`src/rtl/period_meter.sv`:
```
// rtl/period_meter.sv - period and high-time meter for an asynchronous square wave
module period_meter #(
  parameter int W = 16
) (
  input  logic         clk,
  input  logic         rst_n,
  input  logic         sig_in,
  output logic [W-1:0] period,
  output logic [W-1:0] high_time,
  output logic         valid,
  output logic         timeout
);

  typedef enum logic {
    IDLE    = 1'b0,
    MEASURE = 1'b1
  } state_t;

  localparam logic [W-1:0] CNT_MAX = '1;
  localparam logic [W-1:0] CNT_ONE = W'(1);

  state_t       state;
  state_t       state_nxt;

  logic         s1;
  logic         s2;
  logic         s3;
  logic         rise;
  logic         fall;

  logic [W-1:0] cnt;
  logic [W-1:0] cnt_nxt;
  logic [W-1:0] hi_cnt;
  logic [W-1:0] hi_cnt_nxt;
  logic [W-1:0] period_nxt;
  logic [W-1:0] high_time_nxt;
  logic         valid_nxt;
  logic         timeout_nxt;

  // s1/s2 resolve metastability; s3 is the previous synchronized sample for edge detection
  always_ff @(posedge clk or negedge rst_n) begin
    if (!rst_n) begin
      s1 <= 1'b0;
      s2 <= 1'b0;
      s3 <= 1'b0;
    end else begin
      s1 <= sig_in;
      s2 <= s1;
      s3 <= s2;
    end
  end

  assign rise = s2 & ~s3;
  assign fall = ~s2 & s3;

  always_ff @(posedge clk or negedge rst_n) begin
    if (!rst_n) begin
      state     <= IDLE;
      cnt       <= '0;
      hi_cnt    <= '0;
      period    <= '0;
      high_time <= '0;
      valid     <= 1'b0;
      timeout   <= 1'b0;
    end else begin
      state     <= state_nxt;
      cnt       <= cnt_nxt;
      hi_cnt    <= hi_cnt_nxt;
      period    <= period_nxt;
      high_time <= high_time_nxt;
      valid     <= valid_nxt;
      timeout   <= timeout_nxt;
    end
  end

  always_comb begin
    state_nxt     = state;
    cnt_nxt       = cnt;
    hi_cnt_nxt    = hi_cnt;
    period_nxt    = period;
    high_time_nxt = high_time;
    valid_nxt     = 1'b0;
    timeout_nxt   = timeout;

    case (state)
      IDLE: begin
        // first edge after reset or timeout only arms the counter
        if (rise) begin
          cnt_nxt     = CNT_ONE;
          hi_cnt_nxt  = '0;
          timeout_nxt = 1'b0;
          state_nxt   = MEASURE;
        end
      end

      MEASURE: begin
        // a rise on the saturating cycle still counts as a measurement
        if (rise) begin
          period_nxt    = cnt;
          high_time_nxt = hi_cnt;
          valid_nxt     = 1'b1;
          cnt_nxt       = CNT_ONE;
          hi_cnt_nxt    = '0;
        end else if (cnt == CNT_MAX) begin
          timeout_nxt = 1'b1;
          state_nxt   = IDLE;
        end else begin
          cnt_nxt = cnt + CNT_ONE;
          if (fall) begin
            hi_cnt_nxt = cnt;
          end
        end
      end

      default: begin
        state_nxt = IDLE;
      end
    endcase
  end

endmodule

```
`config.mk`:
```
export PLATFORM = ihp-sg13g2
export DESIGN_NAME = period_meter
export DESIGN_NICKNAME = d
export VERILOG_FILES = /design/src/rtl/period_meter.sv
export SDC_FILE = /design/constraint.sdc
export NUM_CORES = 1
export LEC_CHECK = 0
export ABC_AREA = 1
export BUFFER_PORTS_ARGS = -buffer_cell sg13g2_buf_2
export CORE_ASPECT_RATIO = 1.5
export CORE_MARGIN = 17
export CORE_UTILIZATION = 45
export CTS_BUF_LIST = sg13g2_buf_8 sg13g2_buf_16
export CTS_CLUSTER_DIAMETER = 150
export DETAILED_ROUTE_END_ITERATION = 16
export HOLD_SLACK_MARGIN = 0.03
export PLACE_DENSITY_LB_ADDON = 0.1
export SYNTH_ARGS = -nofsm -noshare
export SYNTH_HDL_FRONTEND = slang
export SYNTH_SLANG_ARGS = --single-unit
```
`constraint.sdc`:
```
create_clock -name clk -period 2.8 [get_ports clk]
set_clock_uncertainty 0.2 [all_clocks]
set_input_delay 0.14 -clock clk [delete_from_list [all_inputs] [get_ports clk]]
set_output_delay 0.14 -clock clk [all_outputs]
set_load 0.02 [all_outputs]
```
Word-level counts from Yosys, hierarchy flattened. Index checks and enable logic that the tools add are counted.

Add/sub/neg operators: 1. Equal/unequal tests: 6. Muxes and demuxes: 18. Bitwise logic cells: 5. Reduce and logical (&&, ||, !) cells: 4.

Operators by type and width (number): $mux 16 (7); $pmux 16 s2 (2); $add 16x1->16 const B (1); $eq 16x16->1 const B (1); $mux 1 (7); $reduce_and 3->1 (2); $ne 2x2->1 const B (2); $pmux 1 s2 (2); $reduce_and 2->1 (2); $ne 3x1->1 const B (1); $ne 3x3->1 const B (1); $not 1->1 (3); $and 1x1->1 (2); $ne 2x1->1 const B (1).

Register bits after elaboration: 70. Bits of input ports: 3. Word-level logic and storage cells: 44.

Longest topological paths before layout. Gate-level depths: netlist of the first run.

Word-level depth: 6. Depth in mapped cells: 13. Mapped depth without buffers: 10.

Worst setup path before layout of the first run. No wires, ideal clock.

Path type: register to register. Start point: register cnt[0]. End point: register hi_cnt[10]. Arrival time: 1.462 ns. Path slack: 1.018 ns. Stages on the path, launching flop included: 14. Buffers on the path: 3. Path through: dfrbpq_1 nand2_2 nor3_2 nand4_1 nor3_2 nand4_1 nor3_2 nand3_1 buf_4 nand3_1 buf_8 buf_16 nand2_2 nand2_1.

Cells in the longest elaborated chain, start to end: 3.

Ends and longest elaborated chain: from (decl) (line 31) `logic [W-1:0] cnt;`; from (signal assigned) (line 67) `cnt <= cnt_nxt;`; $eq 16x16->1 (line 104) `end else if (cnt == CNT_MAX) begin`; $ne 3x3->1 (no source line); $reduce_and 3->1 (no source line); to (signal assigned) (line 68) `hi_cnt <= hi_cnt_nxt;`; to (decl) (line 33) `logic [W-1:0] hi_cnt;`.

No other way between the ends. A chain may end at the register's enable or synchronous reset.

Worst setup path after layout of the first run.
Start point: register cnt[0]. End point: register cnt[1].

Cells in the longest elaborated chain, start to end: 4. Elaborated cells on any way between the ends: 7. Those cells by class: add/sub: 1; eq/ne: 2; mux: 3; reduce/logical: 1.

Ends and longest elaborated chain: $add 16x1->16 (line 108) `cnt_nxt = cnt + CNT_ONE;`; $mux 16 (line 104); $mux 16 (line 98) `if (rise) begin`; $pmux 16 s2 (line 85) `case (state)`.

Parallel ways exist; a longest one is shown, timed or not. The select of a mux whose other input is x is not followed.

==> qor.csv, run 1 <==
stage,metric,value,unit
die,io pins,37,
synth,Post-Syn Area,5490,um^2
synth,Synth area leaders,"dfrbpq_1 (62%), nand2_1 (5.8%), mux2_1 (5.3%)",
timing,RSZ-0062 raised after global routing,no,
setup_path,crit path max fanout,8,
detailed_routing,Final ANT Viol Nets,0,
place,DP Area,5830,um^2
synth,Yosys top cell area share,62.5,%
power_and_ir_drop,VDD IR-drop max,0.00363,V
clocking,"CTS clk-pin slew, worst paths",30,ps
grt,vias in the first global route,2205,
setup_path,critical path startpoint,cnt[0],
clocking,worst skew pair latency,290,ps
run,number of max-cap violations,0,
clocking,Hold Buf Count CTS,3,
grt,grt Metal4 use,0,%
place,Port Buffers,36,
detailed_routing,Initial DRT Pass Iterations,4,
timing,crit share post-route,77.4,%
detailed_routing,Residual DRC,0,
grt,gr usage total,6.15,%
power_and_ir_drop,clock share of power,41.4,%
die,Die Width,124,um
detailed_routing,DRT Wirelength,8610,um
grt,global routing's busiest layer,Metal2,
hold_path,Min-Delay Path Class,reg2reg,
synth,syn avg cell area,18.7,um^2
run_status,violated checks,max-fanout violations,
place,Placer Congestion,0.465,
synth,count of cell types in the netlist,17,
clocking,H-tree levels,4,
timing,Finish-stage setup viols,0,
grt,GR Util Metal2,17.2,%
clocking,"Setup Fix Bufs, Post-CTS",0,
detailed_routing,vias per cell,5.74,
power_and_ir_drop,Sequential Power Share,51.5,%
die,Die ar.,21000,um^2
setup_path,Critical Path End,cnt[1],
detailed_routing,Initial DRC Count,81,
power_and_ir_drop,P per Cell Area,437,nW/um^2
timing,Slew @ Worst Pin,379,ps
power_and_ir_drop,Net Switching,0.502,mW
die,area of the core,11900,um^2
timing,Fmax,0.461,GHz
setup_path,Crit path arrival time,2130,ps
setup_path,Worst Setup End Kind,flip-flop,
synth,Seq cells post-synth,70,
setup_path,critical path type,reg2reg,
clocking,CTS root buffer,buf_8,
layout,Final nets,367,
layout,Finished Cell Area,6680,um^2
run_status,status,finished with violations,
synth,Mapped Nets,296,
power_and_ir_drop,leakage power,370,nW
timing,Final Critical Period,2170,ps
detailed_routing,total number of vias,2134,
synth,top_reg_cell synth,dfrbpq_1,
detailed_routing,wire per inst,23.2,um
die,Initial Util,46.2,%
place,placed wire-length estimate,6510,um
synth,sequential share of the synthesized area,62.5,%
clocking,CTS tree,done,
grt,largest net degree at the start of global routing,17,
clocking,CTS max path bufs,2,
setup_path,Crit Reg-Reg Startpoint,cnt[0],
layout,layout cell share with drive strength beyond 1,19.4,%
grt,number of antenna violations at the first check in global routing,0,
synth,Synth top cells by count,"dfrbpq_1 (70), nand2_1 (44), nor2_1 (38), o21ai_1 (27), inv_1 (23)",
synth,cells after synthesis,293,
setup_path,r2r worst-path depth,11,
setup_path,Reg2Reg Setup Slack,630,ps
timing,Slew Limit Fails,0,
clocking,post-CTS sizing,0,
layout,Area Overhead vs Synth,21.7,%
clocking,# clock sinks,70,
grt,first-pass GRT wire length,14000,um
synth,Syn. warnings,1,
timing,max-fanout violation count,1,
clocking,Num CTS Buffers,17,
power_and_ir_drop,switch share,17.2,%
grt,grt Metal3 use,8.59,%
die,Die Ht,169,um
synth,dominant cell type by area after synthesis,dfrbpq_1,
setup_path,reg2reg end,cnt[1],
power_and_ir_drop,Internal Dissipation,2.42,mW
timing,Slew HR,84.9,%
timing,Hold Fails Final Rpt,0,
timing,Setup TNS,0,ps
setup_path,Worst EP required,2760,ps
die,row count,35,
die,# Taps,0,
grt,grt total ovfl,0,
synth,most common cell in the netlist,dfrbpq_1,
layout,ANT cells,0,
hold_path,hold depth,0,
setup_path,CP startpoint kind,flip-flop,
power_and_ir_drop,Comb pwr share,7.1,%
-- metrics by stage --
| stage | total power [mW] | std cells | worst slack, ps | util, % | hold slack (ps) |
|---|---|---|---|---|---|
| 2_1_floorplan | 1.64 | 293 | 1020 | - | -27.8 |
| 3_3_place_gp | 1.73 | 342 | 719 | 49.1 | -15.5 |
| 3_5_place_dp | 1.73 | 342 | 634 | 49.1 | -15.8 |
| 4_1_cts | 2.95 | 372 | 631 | 56.3 | 32.7 |
| 5_1_grt | 3.01 | 372 | 356 | 56.3 | 44.7 |
| 6_report | 2.92 | 372 | 633 | 56.3 | 28.1 |
-- worst max-delay path, cell delays in order (launching register included) --
cell and delay, ps:
dfrbpq_1 200, nand2_2 90, nor3_2 110, nand4_1 230, nor3_2 170, nand4_1 200
nor3_2 170, nand3_1 180, nand2_2 100, buf_1 200, inv_2 90, o21ai_1 90
-- registers in the layout, summed over array words and instances (netlist names) --
name,count
cnt,16
hi_cnt,16
high_time,16
period,16
s1,1
s2,1
s3,1
state,1
timeout,1
valid,1
-- worst min-delay path by stage --
stage	startpoint	to	slack (ps)
finish	s2	s3	30
global route	s2	s3	40
CTS	s2	s3	30
detailed placement	s1	s2	-20
global placement	s1	s2	-20
floorplan	sig_in	s1	-30
-- power by group through the flow --
| stage | sequential (mW) | combinational, mW | clock [mW] |
|---|---|---|---|
| after floorplan | 1.55 | 0.0974 | 0 |
| final | 1.51 | 0.209 | 1.21 |
| after CTS | 1.51 | 0.214 | 1.23 |
| after detailed placement | 1.52 | 0.212 | 0 |
| after global routing | 1.51 | 0.233 | 1.27 |
| after global placement | 1.52 | 0.210 | 0 |
-- cell families after synthesis --
group / Yosys count / share of synthesized area [%]
AO/OA/AOI/OAI: 45 / 7.44
buffers and inverters: 41 / 6.11
flip-flops: 70 / 62.5
multiplexers: 16 / 5.29
AND/OR/NAND/NOR: 121 / 18.7
-- layout by cell type (no fill, tap or decap) --
master          n
buf_8           1
dlygate4sd3_1   3
nand3_1         5
buf_2          36
inv_1          33
buf_1          28
o21ai_1        27
a21oi_1        18
nand4_1        18
mux2_1         16
dfrbpq_1       70
inv_2           3
nand2_2        13
buf_16         16
nand2_1        44
nor3_2          3
nor2_1         38
-- layout make-up --
type                            instances  area [um^2]
Clock buffer                           17          749
Fill cell                             632         5190
Clock inverter                         10         54.4
Inverter                               26          147
Sequential cell                        70         3430
Multi-Input combinational cell        182         1730
Timing Repair Buffer                   67          579
-- metal layers --
layer   up-vias  routed length, um
Metal1     1178                  -
Metal2      927               5080
Metal3       29               3380
Metal4        0                148
Metal5        -                  0
No activity file was read; power rests on OpenSTA's default activity.
==> run 2, diff against run 1 <==
clock period = 2.04 ns   (was 2.8 ns; I/O delays follow)
==> qor.csv, run 2 (synthesized netlist as in run 1, its figures left out) <==
stage,metric,value,unit,change
run_status,status,finished with violations,,
run_status,violated checks,max-fanout violations,,
die,row count,35,,unchanged
setup_path,"Buf+Inv Stages, Crit Path",2,,unchanged
setup_path,r2r worst-path depth,12,,+1
setup_path,Top Family by Delay on Critical Path,simple AND/OR/NAND/NOR gates,,
clocking,worst skew pair latency,290,ps,about the same
die,Die Width,124,um,unchanged
hold_path,Min-Delay Path Class,reg2reg,,
hold_path,WHS Endpoint,s3,,
grt,grt Metal3 use,8.74,%,+0.15 points
clocking,post-CTS sizing,0,,unchanged
timing,Finish-stage setup viols,0,,unchanged
place,Placer Congestion,0.464,,-0.15%
setup_path,cell mode on critical path,nor3_2,,
timing,Final Critical Period,1850,ps,-315 ps
clocking,CTS root buffer,buf_8,,
die,area of the core,11900,um^2,unchanged
grt,first-pass GRT wire length,13700,um,-2.3%
detailed_routing,Residual DRC,0,,unchanged
die,Die Ht,169,um,unchanged
power_and_ir_drop,P per Cell Area,592,nW/um^2,+35%
timing,RSZ-0062 raised after global routing,no,,
place,placed wire-length estimate,6430,um,-1.2%
grt,vias in the first global route,2243,,+1.7%
timing,Final WS setup,188,ps,-445 ps
place,Placement Setup Slack,158,ps,-476 ps
setup_path,"Largest stage delay, worst path",200,ps,-30 ps
setup_path,reg2reg end,cnt[7],,
clocking,CTS tree,done,,
detailed_routing,Initial DRT Pass Iterations,4,,unchanged
grt,global routing's busiest layer,Metal2,,
layout,most frequent cells in the layout,"dfrbpq_1 (70), nand2_1 (44), buf_2 (39)",,
setup_path,Reg2Reg Setup Slack,190,ps,-450 ps
die,io pins,37,,unchanged
die,# Taps,0,,unchanged
layout,Area Overhead vs Synth,23.3,%,
layout,Final nets,377,,+2.7%
setup_path,crit path max fanout,7,,-1
setup_path,Crit path arrival time,1810,ps,-320 ps
run,number of max-cap violations,0,,unchanged
setup_path,Crit Reg-Reg Startpoint,cnt[0],,
setup_path,critical path type,reg2reg,,
layout,Final Util,57.0,%,+0.72 points
detailed_routing,Final ANT Viol Nets,0,,unchanged
hold_path,hold_sp,s2,,
timing,Slew Limit Fails,0,,unchanged
timing,Fmax,0.540,GHz,+17%
layout,# fillers,646,,+2.2%
layout,layout cell share with drive strength beyond 1,19.9,%,+0.54 points
layout,area of the multi-input gates,1730,um^2,unchanged
clocking,"CTS clk-pin slew, worst paths",30,ps,about the same
grt,grt Metal4 use,0,%,unchanged
grt,grt total ovfl,0,,unchanged
power_and_ir_drop,VDD IR-drop max,0.00502,V,+38%
power_and_ir_drop,leakage power,362,nW,-2.4%
timing,Setup TNS,0,ps,unchanged
detailed_routing,vias per cell,5.73,,-0.20%
timing,max-fanout violation count,1,,unchanged
grt,GR Util Metal2,16.4,%,-0.73 points
detailed_routing,DRT Wirelength,8490,um,-1.4%
grt,largest net degree at the start of global routing,17,,unchanged
setup_path,critical-path cell list,"nand2_2, nor3_2, nand4_1, nor3_2, nand4_1, nor3_2, nand3_1, buf_4, nand2_2, buf_1, nand2_1, o21ai_1",,
layout,"most common cell after layout, fill and taps aside",dfrbpq_1,,
setup_path,Critical Path Slowest Stage Cell,dfrbpq_1,,
clocking,# clock sinks,70,,unchanged
timing,Slew @ Worst Pin,318,ps,-60.1 ps
setup_path,CP startpoint kind,flip-flop,,
die,Die ar.,21000,um^2,unchanged
place,Port Buffers,36,,unchanged
setup_path,Worst Setup End Kind,flip-flop,,
grt,number of antenna violations at the first check in global routing,0,,unchanged
grt,gr usage total,6.03,%,-0.11 points
detailed_routing,Initial DRC Count,147,,+81%
layout,ANT cells,0,,unchanged
die,Initial Util,46.2,%,unchanged
clocking,Num CTS Buffers,17,,unchanged
timing,Hold Fails Final Rpt,0,,unchanged
timing,Min Hold Slack,39.5,ps,+11.4 ps
detailed_routing,wire per inst,22.2,um,-4.0%
setup_path,Worst EP required,1990,ps,-770 ps
hold_path,hold depth,0,,unchanged
clocking,H-tree levels,4,,unchanged
timing,crit share post-route,90.8,%,+13 points
layout,FF/Latch Area,3430,um^2,unchanged
detailed_routing,total number of vias,2187,,+2.5%
timing,Slew HR,87.3,%,+2.4 points
clocking,CTS max path bufs,2,,unchanged
## run 2: timing repair
action | CTS | global route
endpoints found under the setup margin | 0 | 6
hold buffers | 3 | 0
endpoints found under the hold margin | 6 | 0
setup buffers | 0 | 1
## run 2: worst reg2reg max path, stage by stage (launching register included)
cell and delay [ps]:
dfrbpq_1 200, nand2_2 90, nor3_2 110, nand4_1 190, nor3_2 120, nand4_1 190
nor3_2 120, nand3_1 100, buf_4 100, nand2_2 40, buf_1 150, nand2_1 70
o21ai_1 50
## run 2: worst max path at each step
stage | startpoint | slack, ps | to | depth (start not counted)
after floorplan | cnt[0] | 260 | hi_cnt[10] | 13
after global placement | cnt[0] | 240 | hi_cnt[14] | 11
after detailed placement | cnt[0] | 160 | cnt[10] | 11
after CTS | cnt[0] | 160 | cnt[7] | 11
after global routing | cnt[0] | 20 | cnt[0] | 12
final | cnt[0] | 190 | cnt[7] | 12
## run 2: stage by stage
stage / std cells / power, mW / area (um^2)
2_1_floorplan: 293 / 2.26 / 5490
3_3_place_gp: 351 / 2.37 / 5900
3_5_place_dp: 351 / 2.38 / 5900
4_1_cts: 381 / 4.04 / 6760
5_1_grt: 382 / 4.14 / 6770
6_report: 382 / 4.00 / 6770
## run 2: cell type report
type | count | area share, %
clock inverters | 10 | 0.804
repair buffers | 77 | 9.81
flip-flops and latches | 70 | 50.7
multi-input cells | 182 | 25.5
clock buffers | 17 | 11.1
inverters | 26 | 2.17
## run 2: report_power, final
group,switching [mW],total (mW),internal [mW]
Combinational,0.173,0.289,0.115
Clock,0.464,1.65,1.19
Sequential,0.0416,2.07,2.02
Total,0.679,4.00,3.33
## run 2: routing by layer
layer	vias up	wire length [um]
Metal3	33	3460
Metal1	1204	-
Metal2	950	4860
Metal4	0	174
Metal5	-	0
